===== src/rtl/seq_detect_ctrl.sv =====
// rtl/seq_detect_ctrl.sv - programmable serial-pattern match counter with window and done/ack handshake
// Optional macro SEQ_DET_FIRST_STOP_EN: end the session at the first match.
module seq_detect_ctrl #(
  parameter int PAT_W = 8,
  parameter int LEN_W = 4,
  parameter int CNT_W = 8,
  parameter int WIN_W = 16
) (
  input  logic             clk,
  input  logic             reset,
  input  logic             cfg_we,
  input  logic [PAT_W-1:0] cfg_pattern,
  input  logic [LEN_W-1:0] cfg_len,
  input  logic             cfg_overlap,
  input  logic [WIN_W-1:0] cfg_window,
  input  logic             start,
  input  logic             abort,
  input  logic             done_ack,
  input  logic             bit_valid,
  input  logic             bit_in,
  output logic             busy,
  output logic             match_pulse,
  output logic [CNT_W-1:0] match_count,
  output logic             done
);

  typedef enum logic [1:0] {S_IDLE, S_ARM, S_RUN, S_DONE} state_t;

  localparam logic [LEN_W-1:0] LEN_MAX = LEN_W'(PAT_W);
  localparam logic [CNT_W-1:0] CNT_MAX = '1;

  state_t           state_q, state_d;
  logic [PAT_W-1:0] pat_q, pat_d, hist_q, hist_d;
  logic [LEN_W-1:0] len_q, len_d, fill_q, fill_d;
  logic             ovl_q, ovl_d;
  logic [WIN_W-1:0] win_q, win_d, bcnt_q, bcnt_d;
  logic [CNT_W-1:0] cnt_q, cnt_d;
  logic             pulse_q, pulse_d, busy_q, busy_d, done_q, done_d;

  logic [PAT_W-1:0] hist_shift, mask;
  logic [PAT_W:0]   mask_w;
  logic [LEN_W-1:0] fill_inc;
  logic [WIN_W-1:0] bcnt_inc;
  logic             hit;

  // Length is normalised once at write time so the match path sees 1..PAT_W only.
  function automatic logic [LEN_W-1:0] clamp_len(input logic [LEN_W-1:0] l);
    if (l == '0)
      return LEN_W'(1);
    else if (l > LEN_MAX)
      return LEN_MAX;
    else
      return l;
  endfunction

  always_comb begin
    state_d    = state_q;
    pat_d      = pat_q;
    len_d      = len_q;
    ovl_d      = ovl_q;
    win_d      = win_q;
    hist_d     = hist_q;
    fill_d     = fill_q;
    bcnt_d     = bcnt_q;
    cnt_d      = cnt_q;
    pulse_d    = 1'b0;

    hist_shift = {hist_q[PAT_W-2:0], bit_in};
    fill_inc   = (fill_q >= LEN_MAX) ? LEN_MAX : fill_q + LEN_W'(1);
    bcnt_inc   = bcnt_q + WIN_W'(1);
    mask_w     = ((PAT_W+1)'(1) << len_q) - (PAT_W+1)'(1);
    mask       = mask_w[PAT_W-1:0];
    hit        = (fill_inc >= len_q) && ((hist_shift & mask) == (pat_q & mask));

    case (state_q)
      S_IDLE: begin
        if (cfg_we) begin
          pat_d = cfg_pattern;
          len_d = clamp_len(cfg_len);
          ovl_d = cfg_overlap;
          win_d = cfg_window;
        end
        if (start)
          state_d = S_ARM;
      end
      S_ARM: begin
        if (abort) begin
          state_d = S_IDLE;
        end else begin
          hist_d  = '0;
          fill_d  = '0;
          bcnt_d  = '0;
          cnt_d   = '0;
          state_d = S_RUN;
        end
      end
      S_RUN: begin
        if (abort) begin
          state_d = S_IDLE;
        end else if (bit_valid) begin
          hist_d = hist_shift;
          bcnt_d = bcnt_inc;
          fill_d = (hit && !ovl_q) ? '0 : fill_inc;
          if (hit) begin
            pulse_d = 1'b1;
            if (cnt_q != CNT_MAX)
              cnt_d = cnt_q + CNT_W'(1);
          end
          if (win_q != '0 && bcnt_inc == win_q)
            state_d = S_DONE;
`ifdef SEQ_DET_FIRST_STOP_EN
          if (hit)
            state_d = S_DONE;
`else
`endif
        end
      end
      S_DONE: begin
        if (done_ack || abort)
          state_d = S_IDLE;
      end
      default: state_d = S_IDLE;
    endcase

    busy_d = (state_d == S_ARM) || (state_d == S_RUN);
    done_d = (state_d == S_DONE);
  end

  always_ff @(posedge clk or posedge reset) begin
    if (reset) begin
      state_q <= S_IDLE;
      pat_q   <= '0;
      len_q   <= LEN_W'(1);
      ovl_q   <= 1'b0;
      win_q   <= '0;
      hist_q  <= '0;
      fill_q  <= '0;
      bcnt_q  <= '0;
      cnt_q   <= '0;
      pulse_q <= 1'b0;
      busy_q  <= 1'b0;
      done_q  <= 1'b0;
    end else begin
      state_q <= state_d;
      pat_q   <= pat_d;
      len_q   <= len_d;
      ovl_q   <= ovl_d;
      win_q   <= win_d;
      hist_q  <= hist_d;
      fill_q  <= fill_d;
      bcnt_q  <= bcnt_d;
      cnt_q   <= cnt_d;
      pulse_q <= pulse_d;
      busy_q  <= busy_d;
      done_q  <= done_d;
    end
  end

  assign busy        = busy_q;
  assign match_pulse = pulse_q;
  assign match_count = cnt_q;
  assign done        = done_q;

endmodule


===== config.mk =====
export PLATFORM = ihp-sg13g2
export DESIGN_NAME = seq_detect_ctrl
export DESIGN_NICKNAME = d
export VERILOG_FILES = /design/src/rtl/seq_detect_ctrl.sv
export SDC_FILE = /design/constraint.sdc
export NUM_CORES = 1
export LEC_CHECK = 0
export ABC_AREA = 1
export BUFFER_PORTS_ARGS = -buffer_cell sg13g2_buf_2
export CORE_MARGIN = 20
export CORE_UTILIZATION = 50
export CTS_CLUSTER_DIAMETER = 60
export DETAILED_ROUTE_END_ITERATION = 16
export PLACE_DENSITY = 0.71
export SYNTH_ARGS = -nofsm -noshare
export SYNTH_HDL_FRONTEND = slang
export SYNTH_SLANG_ARGS = --single-unit
export TNS_END_PERCENT = 5

===== constraint.sdc =====
create_clock -name clk -period 2.4 [get_ports clk]
set_clock_uncertainty 0.1 [all_clocks]
set_input_delay 0.36 -clock clk [delete_from_list [all_inputs] [get_ports clk]]
set_output_delay 0.36 -clock clk [all_outputs]
set_load 0.02 [all_outputs]

==> impl_metrics.env, run 1 <==
export IMPL_grt_max_degree=17
export IMPL_wl_um=11100
export IMPL_power_density_nw_per_um2=441
export IMPL_area_growth_pct=15.3
export IMPL_tapCellCount=0
export IMPL_path_class="flip-flop to flip-flop"
export IMPL_tightest_slew_ps=372
export IMPL_dpl_hpwl_um=8780
export IMPL_grt_pass1_vias=2958
export IMPL_grt_ovfl_total=0
export IMPL_cp_max_fo=6
export IMPL_rsz0062_at_grt="false"
export IMPL_fmax_ghz=0.499
export IMPL_cts_root_buf="buf_4"
export IMPL_cts_clk_slew_worst_paths_ps=30
export IMPL_port_buffers=47
export IMPL_slew_limit_headroom_pct=85.2
export IMPL_p_seq_share_pct=59.8
export IMPL_ctsHoldBuffers=0
export IMPL_min_path_type="primary input to flip-flop"
export IMPL_cp_common_cell="nand2_1"
export IMPL_cts_tree="done"
export IMPL_start_util_pct=53.2
export IMPL_drv_cap=0
export IMPL_drtPass1Iterations=5
export IMPL_critical_path_buf_inv_count=0
export IMPL_internal_power_mw=2.54
export IMPL_io_pins=48
export IMPL_syn_area_um2=6300
export IMPL_clock_path_buffers=2
export IMPL_vias=2888
export IMPL_synth_area_top_cells="dfrbpq_1 (54%), nand2_1 (8.1%), o21ai_1 (5.6%)"
export IMPL_drv_fanout=1
export IMPL_cts_resized=0
export IMPL_syn_instance_count=397
export IMPL_routed_via_density=5.97
export IMPL_die_x_um=152
export IMPL_swShare_pct=20.8
export IMPL_final_util_pct=61.4
export IMPL_yosysTopAreaCell="dfrbpq_1"
export IMPL_worstSetupEndpointType="flip-flop"
export IMPL_crit_cells=15
export IMPL_antenna_found_initial=0
export IMPL_power_frac_clock_pct=26.2
export IMPL_drv_slew=0
export IMPL_num_nets_final=512
export IMPL_p_total_mw=3.20
export IMPL_die_h_um=152
export IMPL_core_area_um2=11800
export IMPL_yosys_top_cells_count="nand2_1 (70), dfrbpq_1 (69), inv_1 (52)"
export IMPL_yosys_area_top_type_share_pct=53.6
export IMPL_die_area_um2=23200
export IMPL_crit_chain="nand2_2, nor3_2, nand3_1, nor3_2, nand3_1, nor3_2, nand2_1, nand2_1, nand2_1, nand2_1, nand2_1, nor3_2, nand3_1, nand3_1, nand2_1"
export IMPL_ys_warn_count=1
export IMPL_layout_drive_gt1_share_pct=14.9
export IMPL_grt_pass1_wl_um=18100
export IMPL_power_frac_comb_pct=14.0
export IMPL_crit_path_start_kind="flip-flop"
export IMPL_period_needed_ps=2000
export IMPL_h_tree_depth=4
export IMPL_synth_seq_cells=69
export IMPL_fin_crit_sh_pct=83.5
export IMPL_p_leak_nw=329
export IMPL_gp_congestion=0.502
export IMPL_synth_main_ff_cell="dfrbpq_1"
export IMPL_ys_types=23
export IMPL_n_antenna_cell=0
export IMPL_cpPeakStageDelay_ps=250
export IMPL_clock_sinks=69
export IMPL_whs_path_depth=3
export IMPL_core_rowCount=28
export IMPL_postRouteAntennaNets=0
export IMPL_crit_family="simple AND/OR/NAND/NOR gates"
export IMPL_avgSynthCellArea_um2=15.9
export IMPL_drc=0
export IMPL_first_iter_violations=199
export IMPL_cp_arrival_ps=2120
export IMPL_setup_violations=0
export IMPL_synth_yosys_seq_area_share_pct=53.6
export IMPL_ir_drop_v=0.00534
export IMPL_wire_per_inst_um=23.0
export IMPL_hold_viol=0
export IMPL_gr_usage_all_layers_pct=6.81
export IMPL_worst_r2r_path_depth=15
export IMPL_crit_slowest_cell="dfrbpq_1"
export IMPL_violations="max-fanout violations"
export IMPL_status="finished with violations"
export IMPL_cts_buffers=17
export IMPL_required_ps=2520
export IMPL_tns_ps=0
export IMPL_post_cts_setup_buffer_count=0
export IMPL_power_switching_uw=666
export IMPL_yosysMostFrequentCell="nand2_1"
export IMPL_synth_nets=434
export IMPL_insertion_delay_ps=340
-- power groups by stage --
stage	clock network, mW	logic [mW]	registers (mW)
2_1_floorplan	0	0.329	1.91
3_3_place_gp	0	0.437	1.93
3_5_place_dp	0	0.449	1.93
4_1_cts	0.856	0.452	1.92
5_1_grt	0.896	0.506	1.93
6_report	0.840	0.449	1.91
-- logic make-up (layout without fill, tap and decap cells) --
logic type             after synthesis  count (layout)  share of synthesized area [%]
XOR/XNOR                            21              21                           4.84
AND/OR/NAND/NOR                    161             161                           21.0
multiplexers                        18              18                           5.18
buffers and inverters               62             149                           5.64
flip-flops                          69              69                           53.6
AO/OA/AOI/OAI                       66              66                           9.64
-- state kept, by name, indices dropped and copies added, names as in the netlist --
register and count:
win_q 16, hist_q 7, match_count 8, match_pulse 1, pat_q 8, len_q 4, bcnt_q 16, done 1
ovl_q 1, busy 1, fill_q 4, state_q 2
-- layer usage --
metal	wire length [um]	global-route usage [%]	vias to the layer above
Metal5	17	0	-
Metal1	-	-	1518
Metal3	4710	10.4	90
Metal2	5960	17.8	1278
Metal4	424	0	2
-- path summary, 6_finish.rpt --
path / start / endpoint / slack (ps)
max in group asynchronous: reset / win_q[9] / 1390
min in group asynchronous: reset / match_count[3] / 270
hold reg to reg: bcnt_q[3] / bcnt_q[3] / 190
setup / recovery: bcnt_q[0] / busy / 400
hold / removal: cfg_len[1] / len_q[1] / 90
setup reg to reg: bcnt_q[0] / busy / 400
-- metrics by stage --
stage          setup slack [ps]  hold WS (ps)  instances  cell area, um2
4_1_cts                     431          82.6        484            7270
3_5_place_dp                374           185        456            6810
2_1_floorplan               528           168        397            6300
5_1_grt                     192          76.0        484            7270
3_3_place_gp                403           182        456            6810
6_report                    395          92.2        484            7270
-- placed cells by master (no fill, tap or decap), types with 3 or more instances in the layout --
cell type / Yosys / final
mux2_1: 18 / 18
xnor2_1: 16 / 16
nand3_1: 27 / 27
nand2_1: 70 / 70
xor2_1: 5 / 5
nor2_1: 36 / 36
buf_8: 0 / 16
buf_1: 9 / 21
nor3_2: 5 / 5
nor3_1: 5 / 5
nand2b_1: 4 / 4
nand4_1: 6 / 6
buf_2: 0 / 47
inv_1: 52 / 63
a22oi_1: 3 / 3
o21ai_1: 39 / 39
a21oi_1: 23 / 23
dfrbpq_1: 69 / 69
-- layout make-up --
cell class | instances | area, um2
Fill cell | 612 | 4570
Sequential cell | 69 | 3380
Multi-Input combinational cell | 266 | 2570
Timing Repair Buffer | 68 | 579
Clock buffer | 17 | 392
Inverter | 53 | 290
Clock inverter | 11 | 59.9
-- worst register-to-register path, delay by kind of cell (launching register included) --
family	cells	stage delay, ps
simple gates	15	1530
flops	1	250
Power figures use the tool's default switching activity.
==> inputs of run 2 (changes only) <==
--- a/config.mk
+++ b/config.mk
@@ -11,7 +11,7 @@
 export CORE_UTILIZATION = 50
 export CTS_CLUSTER_DIAMETER = 60
 export DETAILED_ROUTE_END_ITERATION = 16
-export PLACE_DENSITY = 0.71
+export PLACE_DENSITY = 0.74
 export SYNTH_ARGS = -nofsm -noshare
 export SYNTH_HDL_FRONTEND = slang
 export SYNTH_SLANG_ARGS = --single-unit
==> constraint.sdc (replaced) <==
create_clock -name clk -period 1.8 [get_ports clk]
set_clock_uncertainty 0.1 [all_clocks]
set_input_delay 0.27 -clock clk [delete_from_list [all_inputs] [get_ports clk]]
set_output_delay 0.27 -clock clk [all_outputs]
set_load 0.02 [all_outputs]
==> run 2 against run 1 <==
The flow still finishes with violations (max-fanout violations). Utilization up 2.1 points. Critical path depth down 1. Register-to-register slack worse by 390 ps. Sequential power up 34%. Routed wire length up 2.2%. First-iteration DRC count down 8.0%. Sequential cell count unchanged. Critical path type unchanged.
==> impl_metrics.env, run 2 (same netlist as run 1, synthesis figures left out) <==
export IMPL_status="finished with violations"
export IMPL_path_class="flip-flop to flip-flop"
export IMPL_grt_ovfl_total=0
export IMPL_rsz0062_at_grt="true"
export IMPL_crit_chain="nand2_2, nor3_2, nand3_1, nor3_2, nand3_1, nor3_2, nand3_1, nand2_1, and2_1, nor2_1, nor2_1, nand3_1, nand3_1, nand2_1"
export IMPL_routed_via_density=5.73
export IMPL_num_nets_final=535
export IMPL_pre_cts_ws_ps=-84.6
export IMPL_die_h_um=152
export IMPL_n_antenna_cell=0
export IMPL_fin_hold_ws_ps=23.2
export IMPL_tns_ps=0
export IMPL_metal2_length_um=6450
export IMPL_drv_cap=0
export IMPL_clock_path_buffers=2
export IMPL_crit_path_start_kind="flip-flop"
export IMPL_regToRegSetupSlack_ps=10
export IMPL_grt_pass1_wl_um=18300
export IMPL_start_util_pct=53.2
export IMPL_gp_congestion=0.492
export IMPL_min_path_type="primary input to flip-flop"
export IMPL_insertion_delay_ps=330
export IMPL_grt_max_degree=17
export IMPL_cp_startpoint="bcnt_q[0]"
export IMPL_area_growth_pct=19.3
export IMPL_io_pins=48
export IMPL_wl_metal4_um=417
export IMPL_drv_slew=0
export IMPL_worstSetupEndpointType="flip-flop"
export IMPL_cts_buffers=17
export IMPL_period_needed_ps=1790
export IMPL_drtPass1Iterations=4
export IMPL_whs_endpoint="len_q[1]"
export IMPL_tightest_slew_ps=248
export IMPL_required_ps=1910
export IMPL_port_buffers=47
export IMPL_layout_common_cells="nand2_1 (70), dfrbpq_1 (69), inv_1 (63)"
export IMPL_regArea_um2=3380
export IMPL_drc=0
export IMPL_power_density_nw_per_um2=571
export IMPL_cp_max_fo=3
export IMPL_cts_clk_slew_worst_paths_ps=30
export IMPL_wire_per_inst_um=22.4
export IMPL_fin_crit_sh_pct=99.5
export IMPL_r2r_start="bcnt_q[0]"
export IMPL_first_iter_violations=183
export IMPL_gr_usage_all_layers_pct=6.89
export IMPL_wl_um=11400
export IMPL_p_total_mw=4.29
export IMPL_final_common_cell="nand2_1"
export IMPL_post_place_cells=467
export IMPL_multiInputGateArea_um2=2570
export IMPL_cp_arrival_ps=1900
export IMPL_slew_limit_headroom_pct=90.1
export IMPL_fin_ws_ps=9.80
export IMPL_core_area_um2=11800
export IMPL_wl_metal3_um=4500
export IMPL_setup_violations=0
export IMPL_dpl_hpwl_um=8810
export IMPL_fill_cells=595
export IMPL_p_leak_nw=315
export IMPL_cts_root_buf="buf_4"
export IMPL_core_rowCount=28
export IMPL_worst_r2r_path_depth=14
export IMPL_ir_drop_v=0.00529
export IMPL_hp_start="cfg_len[1]"
export IMPL_hold_viol=0
export IMPL_cp_common_cell="nand3_1"
export IMPL_tapCellCount=0
export IMPL_grt_pass1_vias=2927
export IMPL_vias=2904
export IMPL_cts_tree="done"
export IMPL_clock_sinks=69
export IMPL_layout_drive_gt1_share_pct=15.0
export IMPL_finalNonFillerCells=507
export IMPL_drv_fanout=1
export IMPL_crit_slowest_cell="dfrbpq_1"
export IMPL_h_tree_depth=4
export IMPL_reg_top3="bcnt_q (16), win_q (16)"
export IMPL_whs_path_depth=3
export IMPL_die_x_um=152
export IMPL_antenna_found_initial=0
export IMPL_cpPeakStageDelay_ps=190
export IMPL_reg2reg_to="busy"
export IMPL_violations="max-fanout violations"
export IMPL_fmax_ghz=0.559
export IMPL_die_area_um2=23200
export IMPL_postRouteAntennaNets=0
[run 2: layout make-up]
class	count	share of cell area, %
Clock inverter	11	0.796
Sequential cell	69	45.0
Inverter	53	3.86
Clock buffer	17	5.21
Timing Repair Buffer	91	10.9
Multi-Input combinational cell	266	34.2
[run 2: what timing repair did]
action / 4_1_cts / 5_1_grt
setup buffers: 4 / 0
setup endpoints to repair: 1 / 6
pin swaps: 2 / 1
hold endpoints to repair: 1 / 7
gates resized for setup: 1 / 1
hold buffers: 1 / 7
[run 2: worst max-delay path by stage]
stage	end	slack (ps)	cells past startpoint
finish	busy	10	14
global placement	busy	-70	14
CTS	busy	0.4	14
floorplan	bcnt_q[0]	20	1
global route	busy	-160	15
detailed placement	busy	-80	14
[run 2: worst max-delay path: cells and delay by family, from the launching register on]
family | cells | cell delay (ps)
AND/OR/NAND/NOR | 14 | 1360
flip-flops | 1 | 190
[run 2: stage by stage]
| stage | util (%) | cell area, um2 |
|---|---|---|
| floorplan | - | 6300 |
| global placement | 58.3 | 6900 |
| detailed placement | 58.3 | 6900 |
| CTS | 62.5 | 7400 |
| global route | 63.5 | 7520 |
| finish | 63.5 | 7520 |
[run 2: report_power, final]
group	switching, mW	internal, mW
Sequential	0.128	2.42
Combinational	0.336	0.298
Clock	0.424	0.687
Total	0.888	3.40
[run 2: routing by layer]
metal,part of all wire (%),global-route usage (%),vias to the layer above
Metal4,3.7,0.0979,0
Metal1,-,-,1566
Metal5,0,0,-
Metal3,40,10.2,69
Metal2,57,18.3,1269
==> inputs of run 3 (changes only) <==
--- a/config.mk
+++ b/config.mk
@@ -11,7 +11,8 @@
 export CORE_UTILIZATION = 50
 export CTS_CLUSTER_DIAMETER = 60
 export DETAILED_ROUTE_END_ITERATION = 16
-export PLACE_DENSITY = 0.74
+export MAX_ROUTING_LAYER = Metal4
+export PLACE_DENSITY = 0.73
 export SYNTH_ARGS = -nofsm -noshare
 export SYNTH_HDL_FRONTEND = slang
 export SYNTH_SLANG_ARGS = --single-unit
==> constraint.sdc (replaced) <==
create_clock -name clk -period 1.9 [get_ports clk]
set_clock_uncertainty 0.1 [all_clocks]
set_input_delay 0.285 -clock clk [delete_from_list [all_inputs] [get_ports clk]]
set_output_delay 0.285 -clock clk [all_outputs]
set_load 0.02 [all_outputs]
==> run 3 against run 2 <==
The flow finishes with violations (max-fanout violations, negative setup slack). Sequential power shrank 5%. Cell count shrank 1.6%. Clock-buffer cell count is the same. Utilization shrank 0.92 points. Critical path depth is the same. Critical path type unchanged. Critical endpoint unchanged. Highest routed layer unchanged.
==> impl_metrics.env, run 3 (same netlist as run 1, synthesis figures left out) <==
export IMPL_setup_violations=1
export IMPL_grt_pass1_vias=2954
export IMPL_layout_common_cells="nand2_1 (68), dfrbpq_1 (67), inv_1 (62)"
export IMPL_min_path_type="primary input to flip-flop"
export IMPL_regToRegSetupSlack_ps=-2
export IMPL_p_total_mw=4.07
export IMPL_crit_chain="nand2_2, nor3_2, nand3_1, nor3_2, nand3_1, nor3_2, nand3_1, nand2_1, and2_1, nor2_1, nor2_1, nand3_1, nand3_1, nand2_1"
export IMPL_period_needed_ps=1900
export IMPL_final_common_cell="nand2_1"
export IMPL_rsz0062_at_grt="true"
export IMPL_clock_sinks=69
export IMPL_cp_common_cell="nand3_1"
export IMPL_die_area_um2=23200
export IMPL_slew_limit_headroom_pct=90.9
export IMPL_crit_path_start_kind="flip-flop"
export IMPL_grt_ovfl_total=0
export IMPL_reg_top3="bcnt_q (16), win_q (16)"
export IMPL_insertion_delay_ps=330
export IMPL_fin_ws_ps=-2.16
export IMPL_place_area_um2=6880
export IMPL_grt_max_degree=17
export IMPL_core_rowCount=28
export IMPL_multiInputGateArea_um2=2590
export IMPL_wl_um=11300
export IMPL_violations="max-fanout violations, negative setup slack"
export IMPL_status="finished with violations"
export IMPL_p_leak_nw=314
export IMPL_grt_pass1_wl_um=18500
export IMPL_die_h_um=152
export IMPL_first_iter_violations=222
export IMPL_ir_drop_v=0.00897
export IMPL_vias=2931
export IMPL_hold_viol=0
export IMPL_io_pins=48
export IMPL_area_growth_pct=17.6
export IMPL_num_nets_final=527
export IMPL_cpPeakStageDelay_ps=200
export IMPL_drv_fanout=1
export IMPL_cts_buffers=17
export IMPL_fill_cells=621
export IMPL_clock_path_buffers=2
export IMPL_cts_root_buf="buf_4"
export IMPL_cp_startpoint="bcnt_q[1]"
export IMPL_worstSetupEndpointType="flip-flop"
export IMPL_reg2reg_to="busy"
export IMPL_power_density_nw_per_um2=549
export IMPL_worst_r2r_path_depth=14
export IMPL_fin_hold_ws_ps=24.6
export IMPL_cts_tree="done"
export IMPL_cts_clk_slew_worst_paths_ps=30
export IMPL_die_x_um=152
export IMPL_crit_end="busy"
export IMPL_dpl_hpwl_um=8850
export IMPL_layout_drive_gt1_share_pct=16.8
export IMPL_routed_via_density=5.87
export IMPL_start_util_pct=53.2
export IMPL_fin_crit_sh_pct=100
export IMPL_pre_cts_ws_ps=3.45
export IMPL_gp_congestion=0.603
export IMPL_tightest_slew_ps=228
export IMPL_gr_usage_all_layers_pct=9.60
export IMPL_cp_max_fo=3
export IMPL_path_class="flip-flop to flip-flop"
export IMPL_antenna_found_initial=0
export IMPL_required_ps=2010
export IMPL_postRouteAntennaNets=0
export IMPL_n_antenna_cell=0
export IMPL_core_area_um2=11800
export IMPL_drv_slew=0
export IMPL_r2r_start="bcnt_q[1]"
export IMPL_drtPass1Iterations=4
export IMPL_crit_slowest_cell="dfrbpq_2"
export IMPL_port_buffers=47
export IMPL_drc=0
export IMPL_drv_cap=0
export IMPL_fin_area_um2=7410
export IMPL_h_tree_depth=4
export IMPL_tapCellCount=0
export IMPL_regArea_um2=3380
export IMPL_ctsHoldBuffers=0
export IMPL_fmax_ghz=0.526
export IMPL_wire_per_inst_um=22.6
export IMPL_cp_arrival_ps=2010
## run 3: cell count changes in the layout (fill, tap and decap cells not counted), moves of 2 or more
cell / change
buf_2: +3
dfrbpq_2: +2
buf_1: -3
nand2_1: -2
dfrbpq_1: -2
dlygate4sd3_1: -8
nand2_2: +2
## run 3: stage by stage
| stage | instances | TNS (ps) | util, % |
|---|---|---|---|
| after CTS | 493 | 0 | 62.0 |
| after floorplan | 397 | 0 | - |
| final | 499 | -2.16 | 62.6 |
| after global placement | 464 | 0 | 58.1 |
| after global routing | 499 | -385 | 62.6 |
| after detailed placement | 464 | 0 | 58.1 |
## run 3: how the worst min path moves through the flow
stage | startpoint | endpoint | slack (ps) | depth (start not counted)
final | cfg_len[1] | len_q[1] | 20 | 3
after detailed placement | bcnt_q[3] | bcnt_q[3] | 190 | 2
after global placement | bcnt_q[3] | bcnt_q[3] | 190 | 2
after global routing | cfg_len[1] | len_q[1] | 9 | 3
after CTS | cfg_len[1] | len_q[1] | 10 | 3
after floorplan | bcnt_q[3] | bcnt_q[3] | 170 | 2
## run 3: report_power, final
group / total (mW) / switching, mW / internal [mW]
Combinational: 0.603 / 0.327 / 0.276
Sequential: 2.41 / 0.120 / 2.29
Clock: 1.05 / 0.403 / 0.651
## run 3: final cells by class
type                       instances  area share (%)
clock inverter                    11           0.808
inverter                          53            3.94
timing repair buffer              83            9.40
multi-input combinational        266            34.9
clock buffer                      17            5.29
sequential                        69            45.7
## run 3: what timing repair did
item	CTS	global route
hold endpoints to repair	0	0
gates resized for setup	0	7
pin swaps	1	10
setup endpoints to repair	1	6
setup buffers	1	6
## run 3: worst max-delay path, delay by kind of cell, from the launching register on
kind,cells,cell delay (ps)
flops,1,200
simple gates,14,1480
## run 3: routing by layer
metal / GRT usage [%] / vias up / wire length (um)
Metal1: - / 1546 / -
Metal2: 18.6 / 1307 / 6400
Metal3: 10.0 / 78 / 4530
Metal4: 0 / 0 / 355
Metal5: - / - / 0
